### src/rtl/ram_bist_pkg.sv
// ram_bist_pkg: FSM states and pattern function for ram_bist_ctrl; BIST_INVERT_PASS_EN adds the inverted-pass states
package ram_bist_pkg;
  typedef enum logic [2:0] {
    S_IDLE,
    S_WRITE,
    S_READ,
    S_DONE
`ifdef BIST_INVERT_PASS_EN
    , S_WRITE_INV,
    S_READ_INV
`endif
  } state_t;
  function automatic logic [31:0] pat(input logic [31:0] seed, input logic [31:0] addr,
                                      input logic [31:0] step, input logic invert);
    logic [31:0] p;
    p = seed + addr * step;
    return invert ? ~p : p;
  endfunction
endpackage

### src/rtl/ram_bist_cmp.sv
// ram_bist_cmp: read-data comparator with saturating error counter and first-fail address capture
module ram_bist_cmp import ram_bist_pkg::*; #(
  parameter int ADDR_SIZE = 4,
  parameter int DATA_SIZE = 8
) (
  input  logic                 i_clk,
  input  logic                 i_reset,
  input  logic                 i_clear,
  input  logic                 i_en,
  input  logic [ADDR_SIZE-1:0] i_addr,
  input  logic [DATA_SIZE-1:0] i_rd_data,
  input  logic [DATA_SIZE-1:0] i_exp,
  output logic                 o_mismatch,
  output logic [ADDR_SIZE+1:0] o_err_count,
  output logic [ADDR_SIZE-1:0] o_fail_addr
);
  assign o_mismatch = i_en && (i_rd_data != i_exp);
  // count mismatches (saturating) and latch the address of the first one
  always_ff @(posedge i_clk) begin
    if (!i_reset || i_clear) begin
      o_err_count <= '0;
      o_fail_addr <= '0;
    end else if (o_mismatch) begin
      o_err_count <= (&o_err_count) ? o_err_count : o_err_count + 1'b1;
      if (o_err_count == '0) o_fail_addr <= i_addr;
    end
  end
endmodule

### src/rtl/ram_bist_ctrl.sv
// ram_bist_ctrl: RAM BIST FSM and address counter; define BIST_INVERT_PASS_EN to add an inverted-pattern write/read pass
module ram_bist_ctrl import ram_bist_pkg::*; #(
  parameter int ADDR_SIZE = 4,
  parameter int DATA_SIZE = 8,
  parameter int PAT_STEP  = 37
) (
  input  logic                 i_clk,
  input  logic                 i_reset,
  input  logic                 i_start,
  input  logic                 i_abort,
  input  logic [DATA_SIZE-1:0] i_seed,
  output logic                 o_busy,
  output logic                 o_done,
  output logic                 o_pass,
  output logic [ADDR_SIZE+1:0] o_err_count,
  output logic [ADDR_SIZE-1:0] o_fail_addr,
  output logic                 o_ram_wr_en,
  output logic [ADDR_SIZE-1:0] o_ram_wr_addr,
  output logic [DATA_SIZE-1:0] o_ram_wr_data,
  output logic                 o_ram_rd_en,
  output logic [ADDR_SIZE-1:0] o_ram_rd_addr,
  input  logic [DATA_SIZE-1:0] i_ram_rd_data
);
  state_t               r_state, w_state_next;
  logic [ADDR_SIZE-1:0] r_addr;
  logic [DATA_SIZE-1:0] r_seed, w_pat;
  logic [ADDR_SIZE+1:0] w_err_count;
  logic                 r_pass, w_last, w_start_ok, w_wr_phase, w_rd_phase, w_inv, w_mismatch;
  assign w_last     = &r_addr;
  assign w_start_ok = (r_state == S_IDLE) && i_start && !i_abort;
`ifdef BIST_INVERT_PASS_EN
  assign w_wr_phase = (r_state == S_WRITE) || (r_state == S_WRITE_INV);
  assign w_rd_phase = (r_state == S_READ) || (r_state == S_READ_INV);
  assign w_inv      = (r_state == S_WRITE_INV) || (r_state == S_READ_INV);
`else
  assign w_wr_phase = r_state == S_WRITE;
  assign w_rd_phase = r_state == S_READ;
  assign w_inv      = 1'b0;
`endif
  assign w_pat       = DATA_SIZE'(pat(32'(r_seed), 32'(r_addr), 32'(PAT_STEP), w_inv));
  assign o_pass      = r_pass;
  assign o_err_count = w_err_count;
  // state register
  always_ff @(posedge i_clk) begin
    r_state <= !i_reset ? S_IDLE : w_state_next;
  end
  // next-state logic and RAM/status outputs; abort overrides every transition
  always_comb begin
    w_state_next  = r_state;
    o_busy        = w_wr_phase || w_rd_phase;
    o_done        = r_state == S_DONE;
    o_ram_wr_en   = w_wr_phase;
    o_ram_wr_addr = w_wr_phase ? r_addr : '0;
    o_ram_wr_data = w_wr_phase ? w_pat : '0;
    o_ram_rd_en   = w_rd_phase;
    o_ram_rd_addr = w_rd_phase ? r_addr : '0;
    case (r_state)
      S_IDLE:      w_state_next = i_start ? S_WRITE : S_IDLE;
      S_WRITE:     w_state_next = w_last ? S_READ : S_WRITE;
`ifdef BIST_INVERT_PASS_EN
      S_READ:      w_state_next = w_last ? S_WRITE_INV : S_READ;
      S_WRITE_INV: w_state_next = w_last ? S_READ_INV : S_WRITE_INV;
      S_READ_INV:  w_state_next = w_last ? S_DONE : S_READ_INV;
`else
      S_READ:      w_state_next = w_last ? S_DONE : S_READ;
`endif
      default:     w_state_next = S_IDLE;
    endcase
    if (i_abort) w_state_next = S_IDLE;
  end
  // address counter: cleared on start/abort, steps every write/read cycle and wraps between passes
  always_ff @(posedge i_clk) begin
    if (!i_reset || w_start_ok || i_abort) r_addr <= '0;
    else if (w_wr_phase || w_rd_phase) r_addr <= r_addr + 1'b1;
  end
  // seed captured when a start is accepted
  always_ff @(posedge i_clk) begin
    if (!i_reset) r_seed <= '0;
    else if (w_start_ok) r_seed <= i_seed;
  end
  // pass verdict formed on entry to DONE, folding in the final compare
  always_ff @(posedge i_clk) begin
    if (!i_reset || w_start_ok || i_abort) r_pass <= 1'b0;
    else if (w_state_next == S_DONE) r_pass <= (w_err_count == '0) && !w_mismatch;
  end
  ram_bist_cmp #(.ADDR_SIZE(ADDR_SIZE), .DATA_SIZE(DATA_SIZE)) u_cmp (
    .i_clk       (i_clk),
    .i_reset     (i_reset),
    .i_clear     (w_start_ok),
    .i_en        (w_rd_phase && !i_abort),
    .i_addr      (r_addr),
    .i_rd_data   (i_ram_rd_data),
    .i_exp       (w_pat),
    .o_mismatch  (w_mismatch),
    .o_err_count (w_err_count),
    .o_fail_addr (o_fail_addr)
  );
endmodule

### config.mk
export PLATFORM = ihp-sg13g2
export DESIGN_NAME = ram_bist_ctrl
export DESIGN_NICKNAME = d
export VERILOG_FILES = /design/src/rtl/ram_bist_pkg.sv /design/src/rtl/ram_bist_cmp.sv /design/src/rtl/ram_bist_ctrl.sv
export SDC_FILE = /design/constraint.sdc
export NUM_CORES = 1
export LEC_CHECK = 0
export BUFFER_PORTS_ARGS = -buffer_cell sg13g2_buf_2
export CORE_MARGIN = 18
export CORE_UTILIZATION = 57
export DETAILED_ROUTE_END_ITERATION = 12
export PLACE_DENSITY = 0.8
export SKIP_CTS_REPAIR_TIMING = 1
export SYNTH_ARGS = -nofsm -noshare
export SYNTH_HDL_FRONTEND = slang
export SYNTH_SLANG_ARGS = --single-unit
### constraint.sdc
create_clock -name i_clk -period 2.5 [get_ports i_clk]
set_clock_uncertainty 0.05 [all_clocks]
set_input_delay 0.125 -clock i_clk [delete_from_list [all_inputs] [get_ports i_clk]]
set_output_delay 0.125 -clock i_clk [all_outputs]
set_load 0.01 [all_outputs]
### ihp-sg13g2_excerpts/config.mk
# Excerpt of ihp-sg13g2/config.mk
# A value set with ?= is a default, which the design's own settings replace.
export DONT_USE_CELLS += \
sg13g2_lgcp_1 \
sg13g2_sighold \
sg13g2_slgcp_1 \
sg13g2_dfrbp_2
export CORE_MARGIN ?= 17.5
export PLACE_DENSITY ?= 0.65
export MIN_ROUTING_LAYER    ?= Metal2
export MAX_ROUTING_LAYER    ?= Metal5
### ihp-sg13g2_excerpts/tech.lef
# Excerpt of ihp-sg13g2/lef/sg13g2_tech.lef
LAYER Metal1
  TYPE ROUTING ;
  DIRECTION HORIZONTAL ;
  PITCH 0.42 ;
  WIDTH 0.16 ;
END Metal1
LAYER Metal2
  TYPE ROUTING ;
  DIRECTION VERTICAL ;
  PITCH 0.48 ;
  WIDTH 0.20 ;
END Metal2
LAYER Metal3
  TYPE ROUTING ;
  DIRECTION HORIZONTAL ;
  PITCH 0.42 ;
  WIDTH 0.20 ;
END Metal3
LAYER Metal4
  TYPE ROUTING ;
  DIRECTION VERTICAL ;
  PITCH 0.48 ;
  WIDTH 0.20 ;
END Metal4
LAYER Metal5
  TYPE ROUTING ;
  DIRECTION HORIZONTAL ;
  PITCH 0.42 ;
  WIDTH 0.20 ;
END Metal5
# Excerpt of ihp-sg13g2/lef/sg13g2_stdcell.lef
SITE CoreSite
  CLASS CORE ;
  SIZE 0.48 BY 3.78 ;
END CoreSite
### ihp-sg13g2_excerpts/setRC.tcl
# Excerpt of ihp-sg13g2/setRC.tcl
# Resistance in kohm and capacitance in pF, per um of wire. Final timing uses extracted values instead.
set_layer_rc -layer Metal2 -resistance 2.53519E-03 -capacitance 1.69121E-04
set_layer_rc -layer Metal3 -resistance 1.54329E-03 -capacitance 1.82832E-04
set_layer_rc -layer Metal4 -resistance 6.31424E-04 -capacitance 1.66454E-04
set_layer_rc -layer Metal5 -resistance 6.84051E-04 -capacitance 8.57431E-05
set_wire_rc -signal -resistance 2.07259E-03 -capacitance 1.73072E-04
set_wire_rc -clock -resistance 2.48603E-03 -capacitance 1.44812E-04
### ihp-sg13g2_excerpts/cells.lib
/* Parts of the Liberty data used for synthesis and timing (excerpt, values as in the source). It
   holds, for a selection of cell families, the type with the most total area after synthesis (run
   1). Some cells of the worst setup path after synthesis (run 1) are included. Some of that path's
   arcs have their delay table, in full. Of an arc's conditions, only those that set its delay on
   the path are kept. Everything else is left out. */
/* ihp-sg13g2/lib/sg13g2_stdcell_typ_1p20V_25C.lib */
library (sg13g2_stdcell_typ_1p20V_25C) {
  delay_model : table_lookup;
  capacitive_load_unit (1,pf);
  leakage_power_unit : "1pW";
  time_unit : "1ns";
  voltage_unit : "1V";
  nom_temperature : 25;
  nom_voltage : 1.2;
  operating_conditions (sg13g2_stdcell_typ_1p20V_25C) {
    process : 1;
    temperature : 25;
    voltage : 1.2;
  }
  lu_table_template (TIMING_DELAY_7x7ds1) {
    variable_1 : input_net_transition;
    variable_2 : total_output_net_capacitance;
  }
  cell (sg13g2_a21oi_1) {
    area : 9.072;
    cell_leakage_power : 114.477;
    pin (Y) {
      direction : "output";
      function : "!((A1*A2)+B1)";
    }
    pin (A1) {
      direction : "input";
      capacitance : 0.00301392;
      rise_capacitance : 0.00298592;
      fall_capacitance : 0.00304192;
    }
    pin (A2) {
      direction : "input";
      capacitance : 0.00304949;
      rise_capacitance : 0.00309582;
      fall_capacitance : 0.00300316;
    }
    pin (B1) {
      direction : "input";
      capacitance : 0.00287829;
      rise_capacitance : 0.0029488;
      fall_capacitance : 0.00280779;
    }
  }
  cell (sg13g2_a221oi_1) {
    area : 14.5152;
    pin (Y) {
      direction : "output";
      function : "!((A1*A2)+(B1*B2)+C1)";
      timing () {
        related_pin : "B2";
        timing_sense : negative_unate;
        timing_type : combinational;
        when : "(A1 * !A2 * B1 * !C1)";
        cell_rise (TIMING_DELAY_7x7ds1) {
          index_1 ("0.0186, 0.0966, 0.174, 0.3294, 0.6408, 1.263, 2.5074");
          index_2 ("0.001, 0.0234, 0.039, 0.0648, 0.108, 0.18, 0.3");
          values ( \
            "0.107336, 0.3069, 0.444153, 0.670791, 1.05023, 1.68157, 2.73412", \
            "0.136267, 0.33759, 0.475176, 0.70241, 1.08132, 1.71433, 2.76564", \
            "0.157489, 0.364341, 0.502094, 0.729024, 1.10886, 1.74051, 2.79396", \
            "0.190059, 0.415989, 0.55627, 0.784059, 1.16386, 1.79589, 2.8489", \
            "0.23475, 0.5061, 0.657984, 0.894278, 1.27707, 1.90975, 2.9628", \
            "0.292029, 0.639331, 0.81966, 1.08393, 1.48967, 2.13348, 3.18669", \
            "0.375875, 0.83052, 1.06028, 1.38107, 1.84952, 2.54799, 3.6347" \
          );
        }
      }
    }
    pin (A1) {
      direction : "input";
      capacitance : 0.00296655;
      rise_capacitance : 0.00294125;
      fall_capacitance : 0.00299185;
    }
    pin (A2) {
      direction : "input";
      capacitance : 0.00300247;
      rise_capacitance : 0.00305076;
      fall_capacitance : 0.00295419;
    }
    pin (B1) {
      direction : "input";
      capacitance : 0.00292453;
      rise_capacitance : 0.00291621;
      fall_capacitance : 0.00293285;
    }
    pin (B2) {
      direction : "input";
      capacitance : 0.00302059;
      rise_capacitance : 0.00308525;
      fall_capacitance : 0.00295594;
    }
    pin (C1) {
      direction : "input";
      capacitance : 0.0028559;
      rise_capacitance : 0.00293337;
      fall_capacitance : 0.00277843;
    }
  }
  cell (sg13g2_dfrbpq_1) {
    area : 48.9888;
    cell_leakage_power : 510.516;
    pin (Q) {
      direction : "output";
      function : "IQ";
    }
    pin (CLK) {
      direction : "input";
      capacitance : 0.00276968;
      rise_capacitance : 0.00296935;
      fall_capacitance : 0.00253673;
    }
    pin (D) {
      direction : "input";
      capacitance : 0.00141962;
      rise_capacitance : 0.00140953;
      fall_capacitance : 0.00142972;
    }
    pin (RESET_B) {
      direction : "input";
      capacitance : 0.00508666;
      rise_capacitance : 0.00509659;
      fall_capacitance : 0.00507838;
    }
    ff (IQ,IQN) {
      clear : "RESET_B'";
      clocked_on : "CLK";
      next_state : "D";
    }
  }
  cell (sg13g2_mux2_1) {
    area : 18.144;
    cell_leakage_power : 246.339;
    pin (X) {
      direction : "output";
      function : "(!S*A0)+(S*A1)";
    }
    pin (A0) {
      direction : "input";
      capacitance : 0.00278055;
      rise_capacitance : 0.00282301;
      fall_capacitance : 0.00273808;
    }
    pin (A1) {
      direction : "input";
      capacitance : 0.00288461;
      rise_capacitance : 0.0029269;
      fall_capacitance : 0.00284232;
    }
    pin (S) {
      direction : "input";
      capacitance : 0.00505031;
      rise_capacitance : 0.00509659;
      fall_capacitance : 0.00500403;
    }
  }
  cell (sg13g2_nor2_1) {
    area : 7.2576;
    cell_leakage_power : 82.9235;
    pin (Y) {
      direction : "output";
      function : "!(A+B)";
    }
    pin (A) {
      direction : "input";
      capacitance : 0.00304068;
      rise_capacitance : 0.00301218;
      fall_capacitance : 0.00306918;
    }
    pin (B) {
      direction : "input";
      capacitance : 0.00291906;
      rise_capacitance : 0.00299277;
      fall_capacitance : 0.00284534;
    }
  }
  cell (sg13g2_xnor2_1) {
    area : 14.5152;
    cell_leakage_power : 194.767;
    pin (Y) {
      direction : "output";
      function : "!(A^B)";
    }
    pin (A) {
      direction : "input";
      capacitance : 0.00562179;
      rise_capacitance : 0.00565498;
      fall_capacitance : 0.0055886;
    }
    pin (B) {
      direction : "input";
      capacitance : 0.00508831;
      rise_capacitance : 0.00510961;
      fall_capacitance : 0.00506701;
    }
  }
  cell (sg13g2_xor2_1) {
    area : 14.5152;
    pin (X) {
      direction : "output";
      function : "(A^B)";
      timing () {
        related_pin : "B";
        timing_sense : positive_unate;
        timing_type : combinational;
        when : "!A";
        cell_rise (TIMING_DELAY_7x7ds1) {
          index_1 ("0.0186, 0.0966, 0.174, 0.3294, 0.6408, 1.263, 2.5074");
          index_2 ("0.001, 0.0234, 0.039, 0.0648, 0.108, 0.18, 0.3");
          values ( \
            "0.0748588, 0.203347, 0.292217, 0.440351, 0.688996, 1.10486, 1.79748", \
            "0.106176, 0.236836, 0.326459, 0.474968, 0.723575, 1.1395, 1.83238", \
            "0.127468, 0.258204, 0.347816, 0.496313, 0.745252, 1.16054, 1.85355", \
            "0.158904, 0.289961, 0.379787, 0.528071, 0.776976, 1.1926, 1.8856", \
            "0.203132, 0.33678, 0.426962, 0.574869, 0.823816, 1.23898, 1.93141", \
            "0.26273, 0.40308, 0.493507, 0.641577, 0.890709, 1.30495, 1.99694", \
            "0.338786, 0.497061, 0.586137, 0.734581, 0.983348, 1.39776, 2.08997" \
          );
        }
      }
    }
    pin (A) {
      direction : "input";
      capacitance : 0.00574527;
      rise_capacitance : 0.00581365;
      fall_capacitance : 0.00567688;
    }
    pin (B) {
      direction : "input";
      capacitance : 0.00513561;
      rise_capacitance : 0.00521677;
      fall_capacitance : 0.00505445;
    }
  }
}
* Yosys cells after proc, flatten, opt, wreduce, memory -nomap -nowiden
Index checks and enable logic that the tools add are counted.
** Word-level totals
- Register bits after elaboration :: 26
- Latch bits :: 0
- Bits in writable memories :: 0
- Memory bits (read-only) :: 0
- Input bits :: 20
- Memories :: 0
** Cells by class
- $add $sub $neg :: 3
- Multiply operators :: 1
- Divide/modulo/power cells :: 0
- $lt $le $gt $ge :: 0
- Equal/unequal tests :: 5
- Shift-type cells :: 0
- Muxes and demuxes :: 8
- Bitwise logic cells :: 1
- Reduce and logical (&&, ||, !) cells :: 17
** Operator list (count)
- == test 3 x 2 -> 1 bit (second input constant) :: 3
- adder 8 bit :: 1
- multiplier 4 x 6 -> 8 bit (second input constant) :: 1
- two-way mux 4 bit :: 2
- two-way mux 8 bit :: 1
- inequality test 8 bit :: 1
- adder 6 x 1 -> 6 bit (second input constant) :: 1
- zero test 6 bit :: 1
- one-hot mux 2 bit (3 select lines) :: 1
- AND reduction 6 bit :: 1
- logical AND 1 bit :: 5
- adder 4 x 1 -> 4 bit (second input constant) :: 1
- AND reduction 2 bit :: 2
- AND reduction 4 bit :: 1
- == test 3 x 1 -> 1 bit (second input constant) :: 1
- zero test 1 bit :: 3
- zero test 3 bit :: 1
- logical OR 1 bit :: 3
- two-way mux 3 bit :: 1
- two-way mux 1 bit :: 2
- two-way mux 2 bit :: 1
- NOT 1 bit :: 1

* Longest topological paths before layout
Gate-level depths: netlist (run 1).
- Depth after elaboration :: 6
- Mapped depth :: 13
- Mapped depth without buffers :: 10

* Modules after synthesis
Synthesis (run 1) repeated with hierarchy kept, for this count alone.
** Second synthesis, totals
- Cell total of the unflattened synthesis :: 262
- Area, all modules :: 3762.9 µm²
** Modules (own cells, without submodules)
- ram_bist_ctrl :: times used 1, cells each 195, area each 2614.4 µm², sequential area each 734.8 µm²
- ram_bist_cmp :: times used 1, cells each 67, area each 1148.5 µm², sequential area each 489.9 µm²

* Worst setup path before layout (run 1)
OpenSTA, ideal clock, no wires.
- Path kind :: reg2reg
- Start point :: register r_addr[3]
- End point :: register u_cmp.o_err_count[4]
- Library setup time :: 0.138 ns
- Arrival :: 1.746 ns
- Required time :: 2.312 ns
- Setup slack :: 0.566 ns
- Stages on the path, launching flop included :: 13
- Buffers on the path :: 2
- Path through :: dfrbpq_1 > buf_8 > xor2_1 > xor2_1 > xnor2_1 > o21ai_1 > a21oi_1 > a221oi_1 > a21o_1 > nand4_1 > buf_4 > and2_1 > a221oi_1
** On the way
- Cells in the longest elaborated chain, start to end :: 5
** Ends and longest elaborated chain
- start: declaration :: line ram_bist_ctrl.sv:25 : logic [ADDR_SIZE-1:0] r_addr;
- start signal: assignment :: line ram_bist_ctrl.sv:74 : else if (w_wr_phase || w_rd_phase) r_addr <= r_addr + 1'b1;
- multiplier 4 x 6 -> 8 bit :: line ram_bist_pkg.sv:16 : p = seed + addr * step;
- adder 8 bit :: line ram_bist_pkg.sv:16
- inequality test 8 bit :: line ram_bist_cmp.sv:17 : assign o_mismatch = i_en && (i_rd_data != i_exp);
- logical AND 1 bit :: line ram_bist_cmp.sv:17
- AND reduction 2 bit (no source line)
- end signal: assignment :: line ram_bist_cmp.sv:24 : o_err_count <= (&o_err_count) ? o_err_count : o_err_count + 1'b1;
- end: declaration :: line ram_bist_cmp.sv:14 : output logic [ADDR_SIZE+1:0] o_err_count,
No other way between the ends.
A chain may end at the register's enable or synchronous reset.

* Worst setup path in the final report (run 1)
- Start point :: register r_addr[3]
- End point :: register r_pass (netlist: o_pass)
** On the way
- Cells in the longest elaborated chain, start to end :: 6
- Elaborated cells on any way between the ends :: 12
** Ends and longest elaborated chain
- multiplier 4 x 6 -> 8 bit :: line ram_bist_pkg.sv:16
- adder 8 bit :: line ram_bist_pkg.sv:16
- inequality test 8 bit :: line ram_bist_cmp.sv:17
- logical AND 1 bit :: line ram_bist_cmp.sv:17
- zero test 1 bit :: line ram_bist_ctrl.sv:84 : else if (w_state_next == S_DONE) r_pass <= (w_err_count == '0) && !w_mismatch;
- logical AND 1 bit :: line ram_bist_ctrl.sv:84
- end signal: assignment :: line ram_bist_ctrl.sv:84
- end: declaration :: line ram_bist_ctrl.sv:28 : logic r_pass, w_last, w_start_ok, w_wr_phase, w_rd_phase, w_inv, w_mismatch;
Parallel ways exist; a longest one is shown, timed or not.

* Cells and area after synthesis (run 1), for the excerpt's cell types
** Instances and area
- dfrbpq_1 :: count 25, total area 1224.7 µm²
- xnor2_1 :: count 28, total area 406.4 µm²
- mux2_1 :: count 14, total area 254.0 µm²
- a21oi_1 :: count 21, total area 190.5 µm²
- nor2_1 :: count 26, total area 188.7 µm²
- xor2_1 :: count 7, total area 101.6 µm²
- a221oi_1 :: count 5, total area 72.6 µm²
- types not in the excerpt (27) :: count 149, total area 1447.7 µm²
- total :: count 275, total area 3886.3 µm²

* Cell delays on the worst setup path before layout (run 1)
OpenSTA, ideal clock, no wires.
** Start of the path
- Path kind :: reg2reg
- Clock arrival at the launching flip-flop :: 0.0000 ns
** Arcs
- dfrbpq_1 :: timing arc CLK -> Q, transitions rise -> rise, slew at the input 0.0000 ns, load 0.0087 pF, arc delay 0.1698 ns
- buf_8 :: timing arc A -> X, transitions rise -> rise, slew at the input 0.0467 ns, load 0.0279 pF, arc delay 0.0801 ns
- xor2_1 :: timing arc B -> X, transitions rise -> rise, slew at the input 0.0286 ns, load 0.0084 pF, arc delay 0.1214 ns
- xor2_1 :: timing arc B -> X, transitions rise -> rise, slew at the input 0.0999 ns, load 0.0175 pF, arc delay 0.2032 ns
- xnor2_1 :: timing arc A -> Y, transitions rise -> fall, slew at the input 0.1740 ns, load 0.0120 pF, arc delay 0.1532 ns
- o21ai_1 :: timing arc A1 -> Y, transitions fall -> rise, slew at the input 0.1024 ns, load 0.0086 pF, arc delay 0.1518 ns
- a21oi_1 :: timing arc A1 -> Y, transitions rise -> fall, slew at the input 0.1266 ns, load 0.0030 pF, arc delay 0.0857 ns
- a221oi_1 :: timing arc B2 -> Y, transitions fall -> rise, slew at the input 0.0568 ns, load 0.0085 pF, arc delay 0.1888 ns
- a21o_1 :: timing arc A2 -> X, transitions rise -> rise, slew at the input 0.1758 ns, load 0.0057 pF, arc delay 0.1576 ns
- nand4_1 :: timing arc C -> Y, transitions rise -> fall, slew at the input 0.0424 ns, load 0.0060 pF, arc delay 0.1270 ns
- buf_4 :: timing arc A -> X, transitions fall -> fall, slew at the input 0.1141 ns, load 0.0283 pF, arc delay 0.1248 ns
- and2_1 :: timing arc A -> X, transitions fall -> fall, slew at the input 0.0392 ns, load 0.0030 pF, arc delay 0.0702 ns
- a221oi_1 :: timing arc B2 -> Y, transitions fall -> rise, slew at the input 0.0221 ns, load 0.0014 pF, arc delay 0.1123 ns
** At the end point
- Arrival :: 1.7459 ns
- Required time :: 2.3120 ns
- Setup slack :: 0.5662 ns

==> key figures, run 1 <==
Placement
  • Placed cells: approximately 360
  • Dpl cell area: 4490 um^2
  • Port bufs: 50
  • Half-perimeter wire length after placement: roughly 6.1 mm
  • Pre-CTS WS: around 90 ps
  • Routability congestion estimate: approximately 0.52

Pwr
  • Flop pwr share: 0.694
  • Comb pwr share: 0.094
  • Switching Fraction: 0.170
  • Int Pwr: roughly 0.66 mW
  • Final Power: 0.797 mW
  • Max VDD drop: 1.85 mV
  • Static leakage: 138 nW
  • NetSw: approximately 0.14 mW
  • PD cells: 173 nW/um^2
  • Clock share of power: 0.212

Logic synthesis
  • Count of cell types in the netlist: 34
  • Seq/Total Area, Yosys: 0.315
  • Main synth FF type: dfrbpq_1
  • Synth area leaders: dfrbpq_1 32%, xnor2_1 10%, mux2_1 6.5%
  • Syn Inst Count: about 280
  • Syn. warnings: 1
  • Yosys top cell by area: dfrbpq_1
  • Cell with the most instances after synthesis: xnor2_1
  • Syn avg cell area: 14.1 um^2
  • Top post-synthesis cells by count: 28 x xnor2_1, 26 x nor2_1, 25 x dfrbpq_1, 21 x a21oi_1, 20 x and2_1
  • Synth Register Bits: 25
  • Mapped cell area: around 4000 um^2
  • Synth top area share: 0.315

Detailed routing
  • Wire length per cell: approximately 20 um
  • Routed wire length: 7.47 mm
  • Drt via density: 5.48
  • Antenna viol nets, final: 0
  • DR pass1 iterations: 4
  • Total number of vias: roughly 2k
  • DRC violations left: 0
  • First DRT Iteration DRCs: ~120

Timing
  • Final worst slack: between 150 and 200 ps
  • Fmax: between 400 and 500 MHz
  • Rel. slew slack: 0.881
  • Fin Setup TNS: 0 ps
  • RSZ-0062 raised after global routing: no
  • Period utilization: 0.936
  • Actual slew at the worst max-slew pin: ~300 ps
  • Pins over their fanout limit: 0
  • Post-layout min period: approximately 2300 ps
  • Final setup viols: 0
  • Final Hold Viols: 0
  • Fin. max-slew vios: 0
  • Fin Hold WS: 54.3 ps

Setup path
  • Worst reg2reg path startpoint: r_addr[3]
  • Worst EP required: 2520 ps
  • Critical path cell sequence: buf_1 > buf_1 > o21ai_1 > a21o_1 > a221oi_1 > xnor2_1 > and3_1 > a221oi_1 > a21o_1 > and4_2 > nand4_1 > a21oi_1
  • Crit path depth: 12
  • Worst EP arrival: 2360 ps
  • Critical path class: reg -> reg
  • Worst setup path endpoint: o_pass
  • Reg-to-reg slack, setup: roughly 160 ps
  • CP bufs+invs: 2
  • Crit-path max cell delay: between 200 and 300 ps
  • Startpoint types: flip-flop
  • Critical Path End Type: flip-flop
  • Reg2Reg Capture Point: o_pass
  • Slowest CP cell: and4_2
  • Worst Setup SP: r_addr[3]
  • Worst-path fanout max: 8
  • R2r worst-path depth: 12
  • Top delay family on crit path: compound AO/OA/AOI/OAI gates

Finish
  • Inserted Diodes: 0
  • Post-route cell area: around 4600 um^2
  • Finished Core Util: 0.707
  • Share of cells above drive strength 1: 0.170
  • Nets@finish: around 380
  • Area Overhead vs Synth: 18.5%
  • Non-Filler Instances: about 370

Job
  • Max-cap violations: 0

Floorplan
  • Ports: 51
  • Die X: around 120 um
  • Core ar.: between 6000 and 7000 um^2
  • # Taps: 0
  • Std cell rows: 21
  • Initial Utilization: 0.596
  • Area of the die: approximately 14000 um^2
  • Chip height: between 100 and 150 um

CTS
  • Root Buffer: buf_4
  • Clock-pin slew on the worst setup and hold paths: approximately 50 ps
  • H-Tree Depth: 2
  • CTS Sinks: 25
  • CTS buffer count: 5
  • Worst-skew pair later-pin latency: around 200 ps
  • TritonCTS clock tree: done
  • Max Buffers Root-to-Sink: 2

Status
  • Status: finished, final reports clean

Global routing
  • Grt total ovfl: 0
  • Largest net degree at the start of global routing: 9
  • Vias in the first global route: 2067
  • First-pass GRT wire length: approximately 12 mm
  • GRT Util Overall: 0.0754
  • Antenna violations before repair: 0

Min path
  • HP Class: in -> reg
final cells by class:
cell class,count,area (um^2)
Timing Repair Buffer,74,637
Inverter,13,72.6
Multi-Input combinational cell,220,2400
Fill cell,346,1910
Clock buffer,5,72.6
Clock inverter,3,16.3
Sequential cell,25,1220
Tie cell,25,181
routing by layer:
layer,vias to the layer above,wire length (um),track usage
Metal2,871,4180,0.197
Metal5,-,0,0
Metal1,1117,-,-
Metal4,0,83,0
Metal3,14,3210,0.115
sequential cells by signal, summed over array words and instances, names as in the netlist:
register	count
r_seed	8
o_pass	1
r_state	2
u_cmp.o_err_count	6
u_cmp.o_fail_addr	4
r_addr	4
how the worst min path moves through the flow:
stage                  from          to  cells past startpoint
floorplan           i_abort  r_state[1]                      2
global placement     o_pass      o_pass                      2
detailed placement   o_pass      o_pass                      2
CTS                 i_reset   r_seed[6]                      2
global route        i_reset   r_seed[5]                      2
finish              i_reset   r_seed[6]                      2
cell usage in the layout (no fill, tap or decap), types with 14 or more instances in the layout:
| cell | n |
|---|---|
| nor2_1 | 26 |
| dfrbpq_1 | 25 |
| and2_1 | 20 |
| nand2_1 | 16 |
| mux2_1 | 14 |
| a21oi_1 | 21 |
| buf_2 | 51 |
| o21ai_1 | 16 |
| inv_1 | 15 |
| xnor2_1 | 28 |
| tiehi | 25 |
| buf_1 | 22 |
logic make-up (layout without fill, tap and decap cells):
kind of cell              Yosys count  count (layout)  share of synthesized area
AOI/OAI and AO/OA                  51              51                      0.133
xor gates and xnor gates           35              35                      0.131
buffers and inverters              29              95                     0.0654
DFF                                25              25                      0.315
muxes                              14              14                     0.0654
other                               1              25                    0.00187
and+or+nand+nor                   120             120                      0.289
power by group through the flow:
stage	Sequential [mW]	Combinational (mW)	Clock, mW
finish	0.554	0.0750	0.169
CTS	0.554	0.0747	0.172
global placement	0.561	0.0729	0
floorplan	0.558	0.0537	0
detailed placement	0.561	0.0744	0
global route	0.554	0.0839	0.187
Power figures use the tool's default switching activity.
==> run 2, diff against run 1 <==
ABC_CLOCK_PERIOD_IN_PS = 2500   (was not set)
CORE_UTILIZATION = 35   (was 57)
CTS_BUF_LIST = sg13g2_buf_2   (was not set)
PLACE_DENSITY = 0.52   (was 0.8)
==> run 2 against run 1 <==
Effect of this change:
- sequential cell count unchanged
- worst setup slack better by 110 ps
- combinational power increased by 1%
- power decreased by 5.2%
- hold slack better by 14 ps
- non-clock buffer count stayed put
- routed wire length increased by 8.8%
- final cell count unchanged
- maximum frequency grew 4.9%
- register-to-register slack improved by 110 ps
- count of clock-buffer cells in the layout stayed put
- sequential power fell by 0.7%
- critical endpoint is now u_cmp.o_fail_addr[1]
- highest routed layer unchanged
==> key figures, run 2 (synthesized netlist as in run 1, its figures left out) <==
Status
  • Status: finished, final reports clean (unchanged)

Finish
  • Post-route cell area: 4580 um^2 (was 4610 um^2)
  • Max reg flops: 8 (unchanged)
  • Share of cells above drive strength 1: 0.173 (was 0.170)
  • Inserted Diodes: 0 (unchanged)
  • Most frequent cells in the layout: 58 x buf_2, 28 x xnor2_1, 26 x nor2_1 (was 51 x buf_2, 28 x xnor2_1, 26 x nor2_1)
  • Multi-input gate area: 2400 um^2 (about the same)
  • Nets@finish: 384 (unchanged)
  • Area Overhead vs Synth: 17.7% (was 18.5%)
  • Non-Filler Instances: 365 (unchanged)
  • Register Area: 1230 um^2 (was 1220 um^2)
  • Filler instances: 724 (was 346)
  • Biggest register: r_seed (unchanged)
  • Commonest non-fill, non-tap cell in the layout: buf_2 (unchanged)
  • Finished Core Util: 0.427 (was 0.707)
  • Largest registers: r_seed x8, u_cmp.o_err_count x6 (unchanged)

Global routing
  • Largest net degree at the start of global routing: 9 (unchanged)
  • First-pass GRT wire length: 12.7 mm (was 12.2 mm)
  • Vias in the first global route: 2102 (was 2067)
  • Grt total ovfl: 0 (unchanged)
  • Antenna violations before repair: 0 (unchanged)
  • GRT Util Overall: 0.0562 (was 0.0754)

Pwr
  • Int Pwr: 0.623 mW (was 0.661 mW)
  • Flop pwr share: 0.727 (was 0.694)
  • PD cells: 165 nW/um^2 (was 173 nW/um^2)
  • NetSw: 0.132 mW (was 0.136 mW)
  • Switching Fraction: 0.175 (was 0.170)
  • Comb pwr share: 0.101 (was 0.094)
  • Clock share of power: 0.172 (was 0.212)
  • Max VDD drop: 2.44 mV (was 1.85 mV)
  • Static leakage: 391 nW (was 138 nW)

Timing
  • Final setup viols: 0 (unchanged)
  • Fin. max-slew vios: 0 (unchanged)
  • Post-layout min period: 2230 ps (was 2340 ps)
  • Actual slew at the worst max-slew pin: 305 ps (was 299 ps)
  • Pins over their fanout limit: 0 (unchanged)
  • Fin Setup TNS: 0 ps (unchanged)
  • Period utilization: 0.892 (was 0.936)
  • Final Hold Viols: 0 (unchanged)
  • RSZ-0062 raised after global routing: no (unchanged)
  • Fmax: 448 MHz (was 427 MHz)
  • Rel. slew slack: 0.878 (was 0.881)

Job
  • Max-cap violations: 0 (unchanged)

Floorplan
  • # Taps: 0 (unchanged)
  • Core ar.: 10700 um^2 (was 6520 um^2)
  • Chip height: 141 um (was 119 um)
  • Area of the die: 20000 um^2 (was 14100 um^2)
  • Initial Utilization: 0.362 (was 0.596)
  • Die X: 141 um (was 119 um)
  • Std cell rows: 27 (was 21)
  • Ports: 51 (unchanged)

CTS
  • Clock-pin slew on the worst setup and hold paths: 70 ps (was 50 ps)
  • Worst-skew pair later-pin latency: 210 ps (was 200 ps)
  • Max Buffers Root-to-Sink: 2 (unchanged)
  • H-Tree Depth: 2 (unchanged)
  • CTS Sinks: 25 (unchanged)
  • CTS buffer count: 5 (unchanged)
  • TritonCTS clock tree: done (unchanged)
  • Root Buffer: buf_2 (was buf_4)

Detailed routing
  • DR pass1 iterations: 4 (unchanged)
  • DRC violations left: 0 (unchanged)
  • Antenna viol nets, final: 0 (unchanged)
  • Wire length per cell: 22.3 um (was 20.5 um)
  • First DRT Iteration DRCs: 115 (was 123)
  • Routed wire length: 8.13 mm (was 7.47 mm)
  • Total number of vias: 2034 (was 2002)
  • Drt via density: 5.57 (was 5.48)

Placement
  • Dpl cell area: 4500 um^2 (was 4490 um^2)
  • Routability congestion estimate: 0.516 (was 0.524)
  • Port bufs: 50 (unchanged)
  • Placed cells: 356 (was 355)
  • Half-perimeter wire length after placement: 6.67 mm (was 6.15 mm)

Min path
  • HP Class: in -> reg (unchanged)

Setup path
  • Worst EP arrival: 2260 ps (was 2360 ps)
  • Worst EP required: 2530 ps (was 2520 ps)
  • Critical path class: reg -> reg (unchanged)
  • Critical Path End Type: flip-flop (unchanged)
  • Worst-path fanout max: 8 (unchanged)
  • Startpoint types: flip-flop (unchanged)
==> run 2: changes by cell type in the layout (fill, tap and decap cells not counted) <==
cell and change:
and4_2 -1, buf_1 -1, dfrbpq_2 +1, buf_2 +7, buf_4 -6, dfrbpq_1 -1, and4_1 +1
==> run 2: routing by layer <==
layer / wire length (um) / up-vias / global-route usage / part of all wire
Metal2: 4290 / 899 / 0.136 / 0.53
Metal4: 65 / 0 / 0 / 0.0080
Metal3: 3780 / 15 / 0.0931 / 0.46
Metal1: - / 1120 / - / -
Metal5: 0 / - / 0 / 0
==> run 2: layout make-up <==
type                            count  share of cell area
Timing Repair Buffer               74               0.138
Inverter                           13              0.0159
Multi-Input combinational cell    220               0.525
Sequential cell                    25               0.268
Tie cell                           25              0.0397
Clock inverter                      3             0.00357
Clock buffer                        5             0.00991
==> run 2: worst max-delay path, stage by stage (launching register included) <==
cell and delay, ps:
dfrbpq_1 280, buf_2 170, xnor2_1 160, and2_1 140, a21o_1 100, a22oi_1 90, o21ai_1 260, xnor2_1 150
nor4_2 180, and4_1 190, buf_1 160, o21ai_1 100, a21oi_1 80
==> run 2: path summary, 6_finish.rpt <==
check,to,start,slack (ps),depth (start not counted)
setup / recovery,u_cmp.o_fail_addr[1],r_addr[2],270,12
hold / removal,r_seed[6],i_reset,70,2
setup reg to reg,u_cmp.o_fail_addr[1],r_addr[2],270,12
hold reg to reg,o_pass,o_pass,270,2
==> run 2: power by group through the flow <==
| stage | registers (mW) | clock network [mW] | logic (mW) |
|---|---|---|---|
| 6_report | 0.550 | 0.130 | 0.0760 |
| 5_1_grt | 0.549 | 0.153 | 0.0851 |
| 4_1_cts | 0.549 | 0.138 | 0.0761 |
| 3_5_place_dp | 0.562 | 0 | 0.0756 |
| 3_3_place_gp | 0.562 | 0 | 0.0756 |
| 2_1_floorplan | 0.558 | 0 | 0.0537 |
==> run 2: metrics by stage <==
step                      hold slack (ps)  power [mW]  setup WS [ps]
after floorplan                       214       0.612            566
after global placement                248       0.637            200
after detailed placement              250       0.637            207
after CTS                            61.6       0.763            171
after global routing                 51.4       0.787           28.2
final                                68.5       0.756            269
